Note: the PDK is modified. The flow below ran on IHP SG13G2 with a modified .lib file, in which the cells' delays, pin capacitances and power were randomly rescaled. The results are therefore not those of the original IHP SG13G2. The other PDK files (.lef, .gds, wire RC) are unchanged.

--- src/rtl/hazard_unit.sv ---
// Stall/flush controller for the five-stage core, with a parameterised data-memory freeze and a stall counter.
// Build option: define HAZARD_FWD_EN when the core has EX/MEM forwarding (RAW stalls then come only from load-use).
module hazard_unit #(
  parameter int REGADDR   = 5,
  parameter int MEMWAIT   = 2,
  parameter int STALLCNTW = 16
) (
  input  logic                 clk,
  input  logic                 clr,
  input  logic [REGADDR-1:0]   id_rs,
  input  logic [REGADDR-1:0]   id_rt,
  input  logic                 id_uses_rs,
  input  logic                 id_uses_rt,
  input  logic [REGADDR-1:0]   ex_rd,
  input  logic                 ex_regwrite,
  input  logic                 ex_memread,
  input  logic [REGADDR-1:0]   mem_rd,
  input  logic                 mem_regwrite,
  input  logic                 mem_access,
  input  logic                 branch_taken,
  output logic                 pc_en,
  output logic                 ifid_en,
  output logic                 ifid_flush,
  output logic                 idex_bubble,
  output logic                 pipe_en,
  output logic [STALLCNTW-1:0] stall_count
);

  localparam int WCW = (MEMWAIT > 0) ? $clog2(MEMWAIT + 1) : 1;

  typedef enum logic [1:0] {RUN, MWAIT, MDONE} state_t;

  state_t         state;
  logic [WCW-1:0] wcnt;

  logic ex_hit, mem_hit, load_use, raw, freeze;

  // Register 0 is hardwired, so it never creates a dependency.
  always_comb begin
    ex_hit  = (id_uses_rs && id_rs != '0 && id_rs == ex_rd) ||
              (id_uses_rt && id_rt != '0 && id_rt == ex_rd);
    mem_hit = (id_uses_rs && id_rs != '0 && id_rs == mem_rd) ||
              (id_uses_rt && id_rt != '0 && id_rt == mem_rd);
    load_use = ex_memread && ex_regwrite && ex_hit;
  end

`ifdef HAZARD_FWD_EN
  logic unused_mem;
  assign unused_mem = mem_hit ^ mem_regwrite;
  assign raw = load_use;
`else
  assign raw = load_use || (ex_regwrite && ex_hit) || (mem_regwrite && mem_hit);
`endif

  // The triggering RUN cycle is already frozen; MDONE lets the held MEM instruction complete.
  assign freeze = (MEMWAIT > 0) && !clr &&
                  ((state == RUN && mem_access) || state == MWAIT);

  always_comb begin
    pc_en       = 1'b1;
    ifid_en     = 1'b1;
    ifid_flush  = 1'b0;
    idex_bubble = 1'b0;
    pipe_en     = 1'b1;
    if (clr) begin
      pc_en = 1'b1;
    end else if (freeze) begin
      pc_en   = 1'b0;
      ifid_en = 1'b0;
      pipe_en = 1'b0;
    end else if (branch_taken) begin
      ifid_flush  = 1'b1;
      idex_bubble = 1'b1;
    end else if (raw) begin
      pc_en       = 1'b0;
      ifid_en     = 1'b0;
      idex_bubble = 1'b1;
    end
  end

  always_ff @(posedge clk) begin
    if (clr) begin
      state       <= RUN;
      wcnt        <= '0;
      stall_count <= '0;
    end else begin
      if (!pc_en && stall_count != '1)
        stall_count <= stall_count + 1'b1;
      case (state)
        RUN: begin
          if (mem_access && MEMWAIT > 0) begin
            wcnt  <= WCW'(MEMWAIT - 1);
            state <= (MEMWAIT == 1) ? MDONE : MWAIT;
          end
        end
        MWAIT: begin
          wcnt <= wcnt - 1'b1;
          if (wcnt == WCW'(1))
            state <= MDONE;
        end
        MDONE:   state <= RUN;
        default: state <= RUN;
      endcase
    end
  end

endmodule

--- config.mk ---
export PLATFORM = ihp-sg13g2
export DESIGN_NAME = hazard_unit
export DESIGN_NICKNAME = d
export VERILOG_FILES = /design/src/rtl/hazard_unit.sv
export SDC_FILE = /design/constraint.sdc
export NUM_CORES = 1
export LEC_CHECK = 0
export ABC_CLOCK_PERIOD_IN_PS = 1700
export BUFFER_PORTS_ARGS = -buffer_cell sg13g2_buf_4
export CORE_MARGIN = 24
export CORE_UTILIZATION = 45
export DETAILED_ROUTE_END_ITERATION = 16
export GPL_TIMING_DRIVEN = 1
export LIB_FILES = /design/modified/sg13g2_stdcell_typ_1p20V_25C.lib
export PLACE_DENSITY = 0.87
export SKIP_LAST_GASP = 1
export SLEW_MARGIN = 10
export SYNTH_ARGS = -nofsm -noshare
export SYNTH_HDL_FRONTEND = slang
export SYNTH_SLANG_ARGS = --single-unit
--- constraint.sdc ---
create_clock -name clk -period 1.7 [get_ports clk]
set_clock_uncertainty 0.1 [all_clocks]
set_input_delay 0.085 -clock clk [delete_from_list [all_inputs] [get_ports clk]]
set_output_delay 0.085 -clock clk [all_outputs]
set_load 0.01 [all_outputs]
--- ihp-sg13g2_excerpts/config.mk ---
# Some lines of ihp-sg13g2/config.mk
# The design's config.mk overrides what is set with ?=.
export DONT_USE_CELLS += \
sg13g2_lgcp_1 \
sg13g2_sighold \
sg13g2_slgcp_1 \
sg13g2_dfrbp_2
export IO_PLACER_V ?= Metal2
export IO_PLACER_H ?= Metal3
export CORE_MARGIN ?= 17.5
export PLACE_DENSITY ?= 0.65
export MIN_ROUTING_LAYER    ?= Metal2
export MAX_ROUTING_LAYER    ?= Metal5
--- ihp-sg13g2_excerpts/tech.lef ---
# Some lines of ihp-sg13g2/lef/sg13g2_tech.lef
LAYER Metal1
  TYPE ROUTING ;
  DIRECTION HORIZONTAL ;
  PITCH 0.42 ;
  WIDTH 0.16 ;
END Metal1
LAYER Metal2
  TYPE ROUTING ;
  DIRECTION VERTICAL ;
  PITCH 0.48 ;
  WIDTH 0.20 ;
END Metal2
LAYER Metal3
  TYPE ROUTING ;
  DIRECTION HORIZONTAL ;
  PITCH 0.42 ;
  WIDTH 0.20 ;
END Metal3
LAYER Metal4
  TYPE ROUTING ;
  DIRECTION VERTICAL ;
  PITCH 0.48 ;
  WIDTH 0.20 ;
END Metal4
LAYER Metal5
  TYPE ROUTING ;
  DIRECTION HORIZONTAL ;
  PITCH 0.42 ;
  WIDTH 0.20 ;
END Metal5
# Some lines of ihp-sg13g2/lef/sg13g2_stdcell.lef
SITE CoreSite
  CLASS CORE ;
  SIZE 0.48 BY 3.78 ;
END CoreSite
--- ihp-sg13g2_excerpts/setRC.tcl ---
# Some lines of ihp-sg13g2/setRC.tcl
# Resistance in kohm and capacitance in pF, per um of wire. Final timing uses extracted values instead.
set_layer_rc -layer Metal2 -resistance 2.53519E-03 -capacitance 1.69121E-04
set_layer_rc -layer Metal3 -resistance 1.54329E-03 -capacitance 1.82832E-04
set_layer_rc -layer Metal4 -resistance 6.31424E-04 -capacitance 1.66454E-04
set_layer_rc -layer Metal5 -resistance 6.84051E-04 -capacitance 8.57431E-05
set_wire_rc -signal -resistance 2.07259E-03 -capacitance 1.73072E-04
set_wire_rc -clock -resistance 2.48603E-03 -capacitance 1.44812E-04
--- ihp-sg13g2_excerpts/modified/cells.lib ---
/* Modified .lib (not the original IHP SG13G2 values) */
/* An excerpt, not the whole library; the values are the modified ones that the flow read. Cells:
   for some kinds of gate, the type with the most total area after synthesis of the first run. It
   also covers part of the worst setup path after synthesis of the first run. Some of that path's
   arcs have their delay table, with only the index points near the path's slews and loads. Of an
   arc's conditions, only those that set its delay on the path are kept. The other tables are
   samples, cut to their first index points. Other cells, attributes and tables are omitted. */
/* /design/modified/sg13g2_stdcell_typ_1p20V_25C.lib (modified) */
library (sg13g2_stdcell_typ_1p20V_25C) {
  delay_model : table_lookup;
  capacitive_load_unit (1,pf);
  leakage_power_unit : "1pW";
  time_unit : "1ns";
  voltage_unit : "1V";
  input_threshold_pct_fall : 50;
  input_threshold_pct_rise : 50;
  nom_voltage : 1.2;
  output_threshold_pct_fall : 50;
  output_threshold_pct_rise : 50;
  slew_lower_threshold_pct_fall : 20;
  slew_lower_threshold_pct_rise : 20;
  slew_upper_threshold_pct_fall : 80;
  slew_upper_threshold_pct_rise : 80;
  power_lut_template (POWER_7x7ds1) {
    variable_1 : input_transition_time;
    variable_2 : total_output_net_capacitance;
  }
  lu_table_template (TIMING_DELAY_7x7ds1) {
    variable_1 : input_net_transition;
    variable_2 : total_output_net_capacitance;
  }
  power_lut_template (passive_POWER_7x1ds1) {
    variable_1 : input_transition_time;
  }
  cell (sg13g2_a21oi_1) {
    area : 9.072;
    cell_leakage_power : 67.5414;
    pin (Y) {
      direction : "output";
      function : "!((A1*A2)+B1)";
      timing () {
        related_pin : "A1";
        timing_sense : negative_unate;
        timing_type : combinational;
        cell_rise (TIMING_DELAY_7x7ds1) {
          index_1 ("0.0186, 0.0966");
          index_2 ("0.001, 0.0234, 0.039");
          values ( \
            "0.0361209, 0.137601, 0.206927", \
            "0.0559388, 0.162595, 0.232247" \
          );
        }
      }
    }
    pin (A1) {
      direction : "input";
      capacitance : 0.00443046;
    }
    pin (A2) {
      direction : "input";
      capacitance : 0.00448275;
    }
    pin (B1) {
      direction : "input";
      capacitance : 0.00423109;
    }
  }
  cell (sg13g2_and2_1) {
    area : 9.072;
    cell_leakage_power : 99.0792;
    pin (X) {
      direction : "output";
      function : "(A*B)";
      timing () {
        related_pin : "B";
        timing_sense : positive_unate;
        timing_type : combinational;
        cell_rise (TIMING_DELAY_7x7ds1) {
          index_1 ("0.0186, 0.0966");
          index_2 ("0.001, 0.0234, 0.039");
          values ( \
            "0.0588175, 0.115957, 0.152137", \
            "0.0844791, 0.142274, 0.1785" \
          );
        }
      }
    }
    pin (A) {
      direction : "input";
      capacitance : 0.00325448;
    }
    pin (B) {
      direction : "input";
      capacitance : 0.00324623;
    }
  }
  cell (sg13g2_buf_1) {
    area : 7.2576;
    cell_leakage_power : 69.4997;
    pin (X) {
      direction : "output";
      function : "A";
      timing () {
        related_pin : "A";
        timing_sense : positive_unate;
        timing_type : combinational;
        cell_fall (TIMING_DELAY_7x7ds1) {
          index_1 ("0.0186, 0.0966");
          index_2 ("0.001, 0.0234, 0.039");
          values ( \
            "0.0411047, 0.084155, 0.111364", \
            "0.0666754, 0.110866, 0.138126" \
          );
        }
      }
    }
    pin (A) {
      direction : "input";
      capacitance : 0.00278397;
    }
  }
  cell (sg13g2_dfrbpq_1) {
    area : 48.9888;
    cell_leakage_power : 250.153;
    pin (Q) {
      direction : "output";
      function : "IQ";
      timing () {
        related_pin : "CLK";
        timing_sense : non_unate;
        timing_type : rising_edge;
        cell_rise (TIMING_DELAY_7x7ds1) {
          index_1 ("0.0186, 0.0966, 0.174");
          index_2 ("0.001, 0.0234, 0.039");
          values ( \
            "0.123486, 0.175029, 0.209249", \
            "0.153168, 0.205165, 0.239476", \
            "0.173446, 0.225348, 0.25965" \
          );
        }
      }
    }
    pin (CLK) {
      direction : "input";
      capacitance : 0.00293586;
      internal_power () {
        rise_power (passive_POWER_7x1ds1) {
          index_1 ("0.0186, 0.0966");
          values ( \
            "0.0058548, 0.00565007" \
          );
        }
      }
    }
    pin (D) {
      direction : "input";
      capacitance : 0.0015048;
    }
    pin (RESET_B) {
      direction : "input";
      capacitance : 0.00539186;
    }
    ff (IQ,IQN) {
      clear : "RESET_B'";
      clocked_on : "CLK";
      next_state : "D";
    }
  }
  cell (sg13g2_inv_1) {
    area : 5.4432;
    cell_leakage_power : 23.3112;
    pin (Y) {
      direction : "output";
      function : "!(A)";
      timing () {
        related_pin : "A";
        timing_sense : negative_unate;
        timing_type : combinational;
        cell_rise (TIMING_DELAY_7x7ds1) {
          index_1 ("0.0186, 0.0966");
          index_2 ("0.001, 0.0234, 0.039");
          values ( \
            "0.0170687, 0.0704644, 0.106354", \
            "0.0330617, 0.105725, 0.143044" \
          );
        }
      }
    }
    pin (A) {
      direction : "input";
      capacitance : 0.00389973;
    }
  }
  cell (sg13g2_mux2_1) {
    area : 18.144;
    cell_leakage_power : 155.194;
    pin (X) {
      direction : "output";
      function : "(!S*A0)+(S*A1)";
      timing () {
        related_pin : "S";
        timing_sense : negative_unate;
        timing_type : combinational;
        when : "(A0 * !A1)";
        cell_fall (TIMING_DELAY_7x7ds1) {
          index_1 ("0.0186, 0.0966");
          index_2 ("0.001, 0.0234");
          values ( \
            "0.156626, 0.231293", \
            "0.194351, 0.268937" \
          );
        }
      }
    }
    pin (A0) {
      direction : "input";
      capacitance : 0.00294738;
    }
    pin (A1) {
      direction : "input";
      capacitance : 0.00305769;
    }
    pin (S) {
      direction : "input";
      capacitance : 0.00535333;
    }
  }
  cell (sg13g2_nand2b_1) {
    area : 9.072;
    pin (Y) {
      direction : "output";
      function : "!(!A_N*B)";
      timing () {
        related_pin : "A_N";
        timing_sense : positive_unate;
        timing_type : combinational;
        cell_rise (TIMING_DELAY_7x7ds1) {
          index_1 ("0.3294, 0.6408, 1.263");
          index_2 ("0.001, 0.0234");
          values ( \
            "0.164697, 0.248051", \
            "0.213152, 0.304008", \
            "0.279405, 0.385275" \
          );
        }
      }
    }
    pin (A_N) {
      direction : "input";
      capacitance : 0.00237671;
    }
    pin (B) {
      direction : "input";
      capacitance : 0.00320689;
    }
  }
  cell (sg13g2_nand3_1) {
    area : 9.072;
    cell_leakage_power : 50.5672;
    pin (Y) {
      direction : "output";
      function : "!(A*B*C)";
    }
    pin (A) {
      direction : "input";
      capacitance : 0.00305256;
    }
    pin (B) {
      direction : "input";
      capacitance : 0.00319006;
    }
    pin (C) {
      direction : "input";
      capacitance : 0.00315792;
    }
  }
  cell (sg13g2_nor2_1) {
    area : 7.2576;
    cell_leakage_power : 49.7541;
    pin (Y) {
      direction : "output";
      function : "!(A+B)";
      timing () {
        related_pin : "A";
        timing_sense : negative_unate;
        timing_type : combinational;
        cell_rise (TIMING_DELAY_7x7ds1) {
          index_1 ("0.0186, 0.0966, 0.174");
          index_2 ("0.001, 0.0234");
          values ( \
            "0.0511764, 0.210959", \
            "0.0800449, 0.248929", \
            "0.095731, 0.282059" \
          );
        }
      }
    }
    pin (A) {
      direction : "input";
      capacitance : 0.00328393;
    }
    pin (B) {
      direction : "input";
      capacitance : 0.00315258;
    }
  }
  cell (sg13g2_o21ai_1) {
    area : 9.072;
    cell_leakage_power : 44.324;
    pin (Y) {
      direction : "output";
      function : "!((A1+A2)*B1)";
      timing () {
        related_pin : "B1";
        timing_sense : negative_unate;
        timing_type : combinational;
        when : "(!A1 * A2)";
        cell_rise (TIMING_DELAY_7x7ds1) {
          index_1 ("0.0186, 0.0966");
          index_2 ("0.001, 0.0234, 0.039");
          values ( \
            "0.0304051, 0.120481, 0.181135", \
            "0.0579907, 0.170817, 0.23279" \
          );
        }
      }
      internal_power () {
        related_pin : "B1";
        rise_power (POWER_7x7ds1) {
          index_1 ("0.0186, 0.0966");
          index_2 ("0.001, 0.0234");
          values ( \
            "0.00119104, 0.00155222", \
            "0.00108318, 0.00138622" \
          );
        }
      }
    }
    pin (A1) {
      direction : "input";
      capacitance : 0.00421444;
    }
    pin (A2) {
      direction : "input";
      capacitance : 0.00417575;
    }
    pin (B1) {
      direction : "input";
      capacitance : 0.00401204;
    }
  }
  cell (sg13g2_or3_1) {
    area : 12.7008;
    cell_leakage_power : 62.1807;
    pin (X) {
      direction : "output";
      function : "(A+B+C)";
      timing () {
        related_pin : "A";
        timing_sense : positive_unate;
        timing_type : combinational;
        cell_fall (TIMING_DELAY_7x7ds1) {
          index_1 ("0.0186, 0.0966");
          index_2 ("0.001, 0.0234");
          values ( \
            "0.166206, 0.259886", \
            "0.199966, 0.29384" \
          );
        }
      }
    }
    pin (A) {
      direction : "input";
      capacitance : 0.00329467;
    }
    pin (B) {
      direction : "input";
      capacitance : 0.00321009;
    }
    pin (C) {
      direction : "input";
      capacitance : 0.00305191;
    }
  }
  cell (sg13g2_tiehi) {
    area : 7.2576;
    cell_leakage_power : 42.9689;
    pin (L_HI) {
      direction : "output";
      function : "1";
    }
  }
  cell (sg13g2_xor2_1) {
    area : 14.5152;
    cell_leakage_power : 103.498;
    pin (X) {
      direction : "output";
      function : "(A^B)";
      timing () {
        related_pin : "A";
        timing_sense : non_unate;
        timing_type : combinational;
        cell_rise (TIMING_DELAY_7x7ds1) {
          index_1 ("0.0186, 0.0966");
          index_2 ("0.001, 0.0234, 0.039");
          values ( \
            "0.0781058, 0.253587, 0.373774", \
            "0.116162, 0.29761, 0.418188" \
          );
        }
      }
      internal_power () {
        related_pin : "B";
        rise_power (POWER_7x7ds1) {
          index_1 ("0.0186, 0.0966, 0.174");
          index_2 ("0.001, 0.0234");
          values ( \
            "0.00393342, 0.00370165", \
            "0.00354768, 0.00351695", \
            "0.00346152, 0.00347324" \
          );
        }
      }
    }
    pin (A) {
      direction : "input";
      capacitance : 0.00660706;
    }
    pin (B) {
      direction : "input";
      capacitance : 0.00590595;
    }
  }
}
# results with the modified .lib
-- Use of the excerpt's cells after synthesis of the first run
- cells by type (cell type ; count ; total area (um2)):
    dfrbpq_1 ; 20 ; 979.8
    xor2_1 ; 17 ; 246.8
    o21ai_1 ; 13 ; 117.9
    or3_1 ; 9 ; 114.3
    nor2_1 ; 15 ; 108.9
    a21oi_1 ; 10 ; 90.7
    mux2_1 ; 5 ; 90.7
    and2_1 ; 7 ; 63.5
    nand3_1 ; 5 ; 45.4
    inv_1 ; 8 ; 43.5
    buf_1 ; 5 ; 36.3
    nand2b_1 ; 2 ; 18.1
    tiehi ; 1 ; 7.3
    types not in the excerpt (17) ; 44 ; 489.8
    total ; 161 ; 2453.0

-- Cell delays on the worst setup path before layout of the first run
No wires, ideal clock.
- kind: reg2reg
- launch clock arrival: 0.0000 ns
- arc by arc (cell type ; arc ; transitions ; slew at the input (ns) ; load capacitance (pF) ; arc delay (ns)):
    dfrbpq_1 ; CLK to Q ; rise to rise ; 0.0000 ; 0.0294 ; 0.1810
    and4_1 ; B to X ; rise to rise ; 0.1005 ; 0.0097 ; 0.1583
    and2_1 ; B to X ; rise to rise ; 0.0539 ; 0.0097 ; 0.0928
    nand4_1 ; C to Y ; rise to fall ; 0.0447 ; 0.0032 ; 0.1272
    buf_2 ; A to X ; fall to fall ; 0.0995 ; 0.0255 ; 0.1029
    or3_1 ; A to X ; fall to fall ; 0.0413 ; 0.0028 ; 0.1834
    buf_1 ; A to X ; fall to fall ; 0.0467 ; 0.0222 ; 0.0913
    o21ai_1 ; B1 to Y ; fall to rise ; 0.0596 ; 0.0280 ; 0.1652
    nand2b_1 ; A_N to Y ; rise to rise ; 0.3556 ; 0.0054 ; 0.1853
    mux2_1 ; S to X ; rise to fall ; 0.0570 ; 0.0015 ; 0.1769
- arrival time: 1.4643 ns
- data required time: 1.5025 ns
- slack: 0.0382 ns

# results with the modified .lib
==> results of run 1 <==
## report_power, final
part | internal [mW] | switching, mW | total [mW]
clock | 0.0986 | 0.107 | 0.205
combinational | 0.0624 | 0.0794 | 0.142
sequential | 0.346 | 0.00868 | 0.355
total | 0.507 | 0.195 | 0.702
## final cells by class
| type | instances | area (µm²) | area share |
|---|---|---|---|
| timing repair buffer | 59 | 778 | 0.229 |
| inverter | 8 | 43.5 | 0.0128 |
| tie | 20 | 145 | 0.0427 |
| multi-input combinational | 126 | 1380 | 0.406 |
| clock buffer | 5 | 72.6 | 0.0213 |
| sequential | 20 | 980 | 0.288 |
## logic make-up (layout without fill, tap and decap cells)
| group | count (synthesis) | count (layout) |
|---|---|---|
| buffers and inverters | 14 | 72 |
| other | 1 | 20 |
| and+or+nand+nor | 72 | 72 |
| muxes | 5 | 5 |
| xor gates and xnor gates | 21 | 21 |
| DFF | 20 | 20 |
| AOI/OAI and AO/OA | 28 | 28 |
## final timing paths
path | from | end | slack (ns) | depth (start not counted)
max | stall_count[1]$_SDFFE_PP0P_ | stall_count[1]$_SDFFE_PP0P_ | 0.12 | 8
min | clr | wcnt[1]$_SDFFE_PP0P_ | 0.10 | 3
max reg2reg | stall_count[1]$_SDFFE_PP0P_ | stall_count[1]$_SDFFE_PP0P_ | 0.12 | 8
min reg2reg | wcnt[0]$_SDFFE_PP0P_ | wcnt[0]$_SDFFE_PP0P_ | 0.16 | 2
## synthesized netlist by cell type (2+ instances only)
library cell	n
nor2b_1	4
nand2_1	6
o21ai_1	13
nor4_1	5
a21oi_1	10
xor2_1	17
nor3_1	6
nor2_1	15
or3_1	9
dfrbpq_1	20
nand2b_1	2
inv_1	8
nand3_1	5
xnor2_1	4
or4_1	4
nand4_1	3
and2_1	7
a22oi_1	3
buf_1	5
mux2_1	5
## per-stage QoR
| step | total power [mW] | std cells | hold slack [ns] | TNS, ns | instance area, µm² |
|---|---|---|---|---|---|
| 2_1_floorplan | 0.419 | 180 | 0.123 | 0 | 2590 |
| 3_3_place_gp | 0.494 | 232 | 0.146 | 0 | 3320 |
| 3_5_place_dp | 0.498 | 232 | 0.148 | -0.0178 | 3320 |
| 4_1_cts | 0.709 | 237 | 0.0964 | 0 | 3390 |
| 5_1_grt | 0.745 | 238 | 0.106 | 0 | 3400 |
| 6_report | 0.702 | 238 | 0.102 | 0 | 3400 |
## registers in the layout (all words and copies together), names as in the netlist
name,count
state,2
stall_count,16
wcnt,2
## critical path, cell delays in order (launching register included)
cell and delay [ns]:
dfrbpq_1 0.19, and4_1 0.17, and2_1 0.10, nand4_1 0.17, or3_1 0.26, o21ai_1 0.06
buf_2 0.13, nand2b_1 0.11, mux2_1 0.19
## cell usage in the layout (no fill, tap or decap), drive strengths merged
cell,Yosys,layout
and3,1,1
nor3,6,6
or2,1,1
nor2b,4,4
or3,10,10
nand3,5,5
a21o,1,1
mux2,5,5
buf,6,64
tiehi,1,20
o21ai,13,13
inv,8,8
or4,4,4
nand2,6,6
xnor2,4,4
dfrbpq,20,20
nand4,3,3
nor4,6,6
a22oi,3,3
xor2,17,17
and4,1,1
nor2,16,16
a21oi,10,10
a221oi,1,1
and2,7,7
nand2b,2,2
## per-layer routing
metal / vias up / track usage / share of wire
Metal5: - / 0 / 0
Metal4: 0 / 0 / 0.011
Metal3: 14 / 0.0712 / 0.35
Metal2: 556 / 0.153 / 0.64
Metal1: 718 / - / -
## repair_timing
action | 4_1_cts | 5_1_grt
setup endpoints to repair | 0 | 2
setup buffers | 0 | 1
hold buffers | 0 | 0
resized for setup | 0 | 1
==> impl_metrics.csv, run 1 <==
group,metric,value,unit
run_status,status,"finished clean",
job,max_cap_violations,0,
routing,first_pass_iters,6,
routing,wl_metal3,1.98,mm
synthesis,yosys_warnings,1,
cells_and_area,diodes,0,
setup_path,start_kind,"flop",
cts,clkTransAtPathRegs,0.03,ns
routing,wl_metal4,59,µm
cells_and_area,post-route-util,0.680,
routing,wire_per_inst,23.5,µm
grt,grt_pass1_wl,8.49,mm
setup_path,arrival,1.53,ns
synthesis,synth-simple-area-share,0.291,
cts,htreeDepth,2,
routing,wl_metal2,3.55,mm
synthesis,synthCells,161,
grt,antenna_found_initial,0,
timing,setup_slack,0.116,ns
routing,drcViolationCount,0,
placement,pre_cts_slack,-0.0178,ns
setup_path,critPathKind,"flop to flop",
cts,clock-root-buffer,"buf_4",
cts,tritoncts,"built",
synthesis,ys_seq_area_frac,0.399,
synthesis,synth_compound_area_frac,0.109,
synthesis,synth_area_leaders,"dfrbpq_1 (40%), xor2_1 (10%), o21ai_1 (4.8%)",
grt,grt_max_degree,9,
placement,dp_hpwl,4.78,mm
synthesis,synth.avg_cell_area,15.2,µm²
timing,min_period_over_period,0.932,
floorplanning,ios,50,
timing,slew_headroom,0.890,
floorplanning,die_w,122,µm
synthesis,synthFlopType,"dfrbpq_1",
cts,worst_skew_pair.late_latency,0.15,ns
floorplanning,die_h,122,µm
setup_path,crit_fanout,8,
power_and_ir_drop,leakage,80.7,nW
floorplanning,initial_utilization,0.491,
routing,viasPerCell,5.41,
cells_and_area,final_nets,269,
synthesis,netlist_area,2450,µm²
timing,finalCriticalPeriod,1.58,ns
synthesis,synthXorXnorAreaFrac,0.124,
placement,io_buffers,48,
placement,gp_congestion,0.481,
cells_and_area,fill_cells,265,
routing,ant_nets,0,
timing,fmax,631,MHz
floorplanning,die_area,14800,µm²
floorplanning,core-area,5000,µm²
cts,cts-buffers-inserted,5,
synthesis,yosysUniqueCellTypes,30,
power_and_ir_drop,p_per_area,206,nW/µm²
setup_path,cp.required,1.65,ns
floorplanning,tap_cells,0,
routing,drt_iter0_drc,50,
synthesis,synth_area_leader_cell,"dfrbpq_1",
synthesis,synth_comb_area_leader,"simple AND/OR/NAND/NOR gates",
setup_path,endpoint_kind,"flop",
timing,hold_viol,0,
routing,wirelength,5.58,mm
cells_and_area,area_delta_synth_final,38.6,%
timing,drv_fanout,0,
timing,rsz0062_at_grt,"false",
synthesis,ys_ff_latch,20,
synthesis,synth_top_area_frac,0.399,
cts,clock_path_buffers,2,
grt,grt_overflow,0,
power_and_ir_drop,ir_worst_vdd,0.00137,V
grt,globalRouteTotalUtil,0.0535,
timing,maxSlewViolCount,0,
grt,first_global_vias,1293,
cells_and_area,layout-drive-gt1-share,0.244,
floorplanning,rows,18,
synthesis,synthMuxAreaShare,0.0370,
timing,final-setup-viol-count,0,
timing,worst_pin_slew,0.275,ns
cts,cts_sinks,20,
hold_path,hold_class,"input pin to flop",
routing,num_vias,1288,
(Power assumes the default switching activity.)
==> run 2, diff against run 1 <==
MAX_ROUTING_LAYER = Metal4   (was not set)
# results with the modified .lib
==> impl_metrics.csv, run 2 (synthesis gave the netlist of run 1 again) <==
group,metric,value,unit
timing,slew_headroom,0.893,
cts,clkTransAtPathRegs,0.03,ns
timing,fmax,634,MHz
setup_path,endpoint_kind,"flop",
routing,drt_iter0_drc,66,
cts,htreeDepth,2,
job,max_cap_violations,0,
grt,grt_max_degree,9,
cells_and_area,largest_register_ffs,16,
setup_path,arrival,1.52,ns
floorplanning,rows,18,
timing,min_period_over_period,0.928,
timing,hold_viol,0,
routing,ant_nets,0,
cts,clock_path_buffers,2,
run_status,status,"finished clean",
setup_path,critPathKind,"flop to flop",
power_and_ir_drop,leakage,80.7,nW
timing,maxSlewViolCount,0,
floorplanning,tap_cells,0,
cells_and_area,layout-drive-gt1-share,0.244,
grt,globalRouteTotalUtil,0.0746,
hold_path,hold_class,"input pin to flop",
timing,final-setup-viol-count,0,
power_and_ir_drop,power,703,µW
power_and_ir_drop,ir_worst_vdd,0.00138,V
cts,worst_skew_pair.late_latency,0.15,ns
floorplanning,die_area,14800,µm²
timing,rsz0062_at_grt,"false",
cells_and_area,regMostFlops,"stall_count",
grt,antenna_found_initial,0,
placement,io_buffers,48,
cts,clock-root-buffer,"buf_4",
routing,viasPerCell,5.39,
cells_and_area,largestRegisters,"stall_count: 16 flops, state: 2 flops, wcnt: 2 flops",
cells_and_area,diodes,0,
routing,drcViolationCount,0,
setup_path,cp.required,1.65,ns
cells_and_area,final_nets,269,
routing,num_vias,1283,
timing,finalCriticalPeriod,1.58,ns
routing,wire_per_inst,23.4,µm
cells_and_area,final_common_cell,"buf_4",
cells_and_area,final_cell_mix,"buf_4 (53), dfrbpq_1 (20), tiehi (20), xor2_1 (17), nor2_1 (15)",
timing,hold_ws,0.0980,ns
setup_path,crit_fanout,8,
cells_and_area,area_delta_synth_final,38.6,%
floorplanning,die_h,122,µm
setup_path,start_kind,"flop",
routing,wirelength,5.58,mm
timing,drv_fanout,0,
floorplanning,initial_utilization,0.491,
grt,grt_overflow,0,
cells_and_area,post-route-util,0.680,
floorplanning,ios,50,
cts,cts_sinks,20,
placement,gp_congestion,0.591,
cts,tritoncts,"built",
floorplanning,core-area,5000,µm²
timing,worst_pin_slew,0.269,ns
floorplanning,die_w,122,µm
routing,first_pass_iters,6,
grt,grt_pass1_wl,8.53,mm
power_and_ir_drop,p_per_area,207,nW/µm²
grt,first_global_vias,1297,
cts,cts-buffers-inserted,5,
placement,dp_hpwl,4.78,mm
## run 2: final timing paths
| kind | start | endpoint | slack (ns) | depth (start not counted) |
|---|---|---|---|---|
| worst min-delay path | clr | wcnt[1]$_SDFFE_PP0P_ | 0.1 | 3 |
| worst max register to register | stall_count[1]$_SDFFE_PP0P_ | stall_count[1]$_SDFFE_PP0P_ | 0.12 | 8 |
| worst min register to register | wcnt[0]$_SDFFE_PP0P_ | wcnt[0]$_SDFFE_PP0P_ | 0.16 | 2 |
| worst max-delay path | stall_count[1]$_SDFFE_PP0P_ | stall_count[1]$_SDFFE_PP0P_ | 0.12 | 8 |
## run 2: timing repair
action,in CTS,in global routing
resized for setup,0,1
setup buffers,0,1
hold buffers,0,0
endpoints found under the setup margin,0,2
## run 2: power by group
| part | switching [mW] | internal [mW] |
|---|---|---|
| sequential | 0.00873 | 0.346 |
| combinational | 0.0796 | 0.0624 |
| clock | 0.107 | 0.0986 |
## run 2: final cells by class
type | instances | area, µm²
repair buffers | 59 | 778
multi-input cells | 126 | 1380
fillers | 265 | 1600
tie cells | 20 | 145
clock buffers | 5 | 72.6
flip-flops and latches | 20 | 980
inverters | 8 | 43.5
## run 2: stage by stage
step / cells / setup slack (ns) / cell area, µm² / setup TNS (ns)
2_1_floorplan: 180 / 0.0382 / 2590 / 0
3_3_place_gp: 232 / 0.0567 / 3320 / 0
3_5_place_dp: 232 / -0.0178 / 3320 / -0.0178
4_1_cts: 237 / 0.0962 / 3390 / 0
5_1_grt: 238 / 0.0170 / 3400 / 0
6_report: 238 / 0.122 / 3400 / 0
## run 2: metal layers
layer   routed length (µm)  share of wire  track usage
Metal5                   0              0            -
Metal4                  70          0.013            0
Metal3                2000           0.36       0.0724
Metal2                3510           0.63        0.152
## run 2: critical path, cell delays in order (launching register included)
cell and delay [ns]:
dfrbpq_1 0.18, and4_1 0.17, and2_1 0.10, nand4_1 0.17, or3_1 0.26, o21ai_1 0.06, buf_2 0.13, nand2b_1 0.11
mux2_1 0.19
==> run 3, diff against run 2 <==
BUFFER_PORTS_ARGS = -buffer_cell sg13g2_buf_2   (was -buffer_cell sg13g2_buf_4)
# results with the modified .lib
==> impl_metrics.csv, run 3 (synthesis gave the netlist of run 1 again) <==
group,metric,value,unit
run_status,status,"finished clean",
cts,clock-root-buffer,"buf_4",
cells_and_area,area_delta_synth_final,28.4,%
grt,grt_pass1_wl,8.07,mm
power_and_ir_drop,switching_share,0.275,
routing,drcViolationCount,0,
timing,worst_pin_slew,0.274,ns
floorplanning,tap_cells,0,
routing,ant_nets,0,
cells_and_area,diodes,0,
cts,clkTransAtPathRegs,0.03,ns
placement,dp_hpwl,4.51,mm
setup_path,timing.rr.start,"stall_count[0]$_SDFFE_PP0P_",
power_and_ir_drop,power_frac_seq,0.527,
setup_path,critPathKind,"flop to flop",
timing,drv_fanout,0,
timing,fmax,625,MHz
hold_path,hold_class,"flop to flop",
grt,antenna_found_initial,0,
setup_path,reg2regPathDepth,8,
cells_and_area,largest_register_ffs,16,
hold_path,hold_depth,2,
routing,first_pass_iters,4,
power_and_ir_drop,p_per_area,215,nW/µm²
floorplanning,core-area,5000,µm²
floorplanning,die_h,122,µm
timing,final-setup-viol-count,0,
cts,tritoncts,"built",
cts,post-cts-setup-buffer-count,0,
hold_path,worstHoldEndpoint,"wcnt[0]$_SDFFE_PP0P_",
timing,hold_viol,0,
floorplanning,die_w,122,µm
setup_path,crit_path_max_incr_delay,0.26,ns
placement,gp_congestion,0.589,
timing,slew_headroom,0.891,
grt,first_global_vias,1322,
setup_path,crit_start,"stall_count[0]$_SDFFE_PP0P_",
cts,htreeDepth,2,
routing,viasPerCell,5.36,
setup_path,critical_path.slowest_cell,"or3_1",
cts,clock_path_buffers,2,
setup_path,arrival,1.55,ns
cts,cts-buffers-inserted,5,
cells_and_area,final_nets,269,
floorplanning,ios,50,
cells_and_area,largestRegisters,"stall_count: 16 flops, state: 2 flops, wcnt: 2 flops",
routing,wire_per_inst,22.0,µm
setup_path,endpoint_kind,"flop",
cells_and_area,fill_cells,284,
timing,tns,0,ns
timing,maxSlewViolCount,0,
cells_and_area,final_cell_mix,"buf_2 (50), dfrbpq_1 (20), tiehi (20), xor2_1 (17), nor2_1 (15)",
setup_path,start_kind,"flop",
timing,rsz0062_at_grt,"false",
setup_path,r2r_slack,0.10,ns
cells_and_area,layout-drive-gt1-share,0.248,
routing,drt_iter0_drc,82,
floorplanning,die_area,14800,µm²
routing,wirelength,5.24,mm
setup_path,path_cells,"and4_1 > and2_1 > nand4_1 > or3_1 > o21ai_1 > buf_2 > nand2b_1 > mux2_1",
grt,grt_overflow,0,
setup_path,r2r_end,"stall_count[11]$_SDFFE_PP0P_",
power_and_ir_drop,leakage,88.5,nW
grt,grt_max_degree,9,
cts,worst_skew_pair.late_latency,0.14,ns
timing,hold_ws,0.153,ns
power_and_ir_drop,clkPwrFrac,0.293,
cells_and_area,final_common_cell,"buf_2",
setup_path,path_buf_inv,1,
placement,io_buffers,48,
power_and_ir_drop,intPower,491,µW
floorplanning,rows,18,
setup_path,crit_fanout,8,
power_and_ir_drop,ir_worst_vdd,0.00149,V
power_and_ir_drop,p_sw,187,µW
setup_path,cp.required,1.65,ns
setup_path,critical_path.top_delay_family,"simple AND/OR/NAND/NOR gates",
cts,cts_sinks,20,
floorplanning,initial_utilization,0.491,
power_and_ir_drop,power_frac_comb,0.180,
grt,globalRouteTotalUtil,0.0685,
job,max_cap_violations,0,
timing,finalCriticalPeriod,1.60,ns
timing,min_period_over_period,0.941,
hold_path,worstHoldStart,"wcnt[0]$_SDFFE_PP0P_",
cells_and_area,regMostFlops,"stall_count",
routing,num_vias,1276,
==> run 3: cell types whose count changed in the layout (fill, tap and decap cells not counted) <==
cell | previous run | this run
buf_1 | 10 | 8
dlygate4sd3_1 | 0 | 1
buf_2 | 1 | 50
buf_4 | 53 | 5
==> run 3: how the worst max path moves through the flow <==
| stage | end | slack, ns | depth (start not counted) |
|---|---|---|---|
| global placement | stall_count[8]$_SDFFE_PP0P_ | 0.06 | 9 |
| detailed placement | stall_count[8]$_SDFFE_PP0P_ | 0.01 | 9 |
| finish | stall_count[11]$_SDFFE_PP0P_ | 0.10 | 8 |
| global route | stall_count[11]$_SDFFE_PP0P_ | 0.01 | 8 |
| CTS | stall_count[11]$_SDFFE_PP0P_ | 0.09 | 8 |
| floorplan | stall_count[1]$_SDFFE_PP0P_ | 0.04 | 9 |
==> run 3: cell type report <==
cell class / instances / area (µm²) / share of cell area
Clock buffer: 5 / 72.6 / 0.0230
Inverter: 8 / 43.5 / 0.0138
Multi-Input combinational cell: 126 / 1380 / 0.438
Sequential cell: 20 / 980 / 0.311
Tie cell: 20 / 145 / 0.0461
Timing Repair Buffer: 59 / 528 / 0.168
==> run 3: what timing repair did <==
item,4_1_cts,5_1_grt
resized for setup,0,1
hold endpoints to repair,1,0
setup endpoints to repair,0,1
hold buffers,1,0
==> run 3: worst min-delay path, cell delays in order, from the launching register on <==
cell and delay [ns]:
dfrbpq_1 0.16, inv_1 0.03, a21oi_1 0.04
==> run 3: per-stage QoR <==
stage                     instance area [µm²]  instances   util  total power, mW  worst slack, ns
after floorplan                          2590        180      -            0.419           0.0382
after detailed placement                 3060        232  0.612            0.480           0.0118
after global placement                   3060        232  0.612            0.475           0.0607
after global routing                     3150        238  0.630            0.718           0.0130
after CTS                                3150        238  0.630            0.686           0.0944
final                                    3150        238  0.630            0.678            0.100
==> run 3: power groups by stage <==
stage | Clock (mW) | Combinational (mW) | Sequential [mW]
final | 0.198 | 0.122 | 0.357
after global routing | 0.224 | 0.136 | 0.358
after CTS | 0.207 | 0.122 | 0.357
after detailed placement | 0 | 0.120 | 0.360
after global placement | 0 | 0.116 | 0.359
after floorplan | 0 | 0.0600 | 0.359
==> run 3: routing by layer <==
layer   up-vias  track usage  routed length (µm)
Metal1      710            -                   -
Metal2      542        0.136                3190
Metal3       24       0.0680                1930
Metal4        0      0.00194                 120
Metal5        -            -                   0
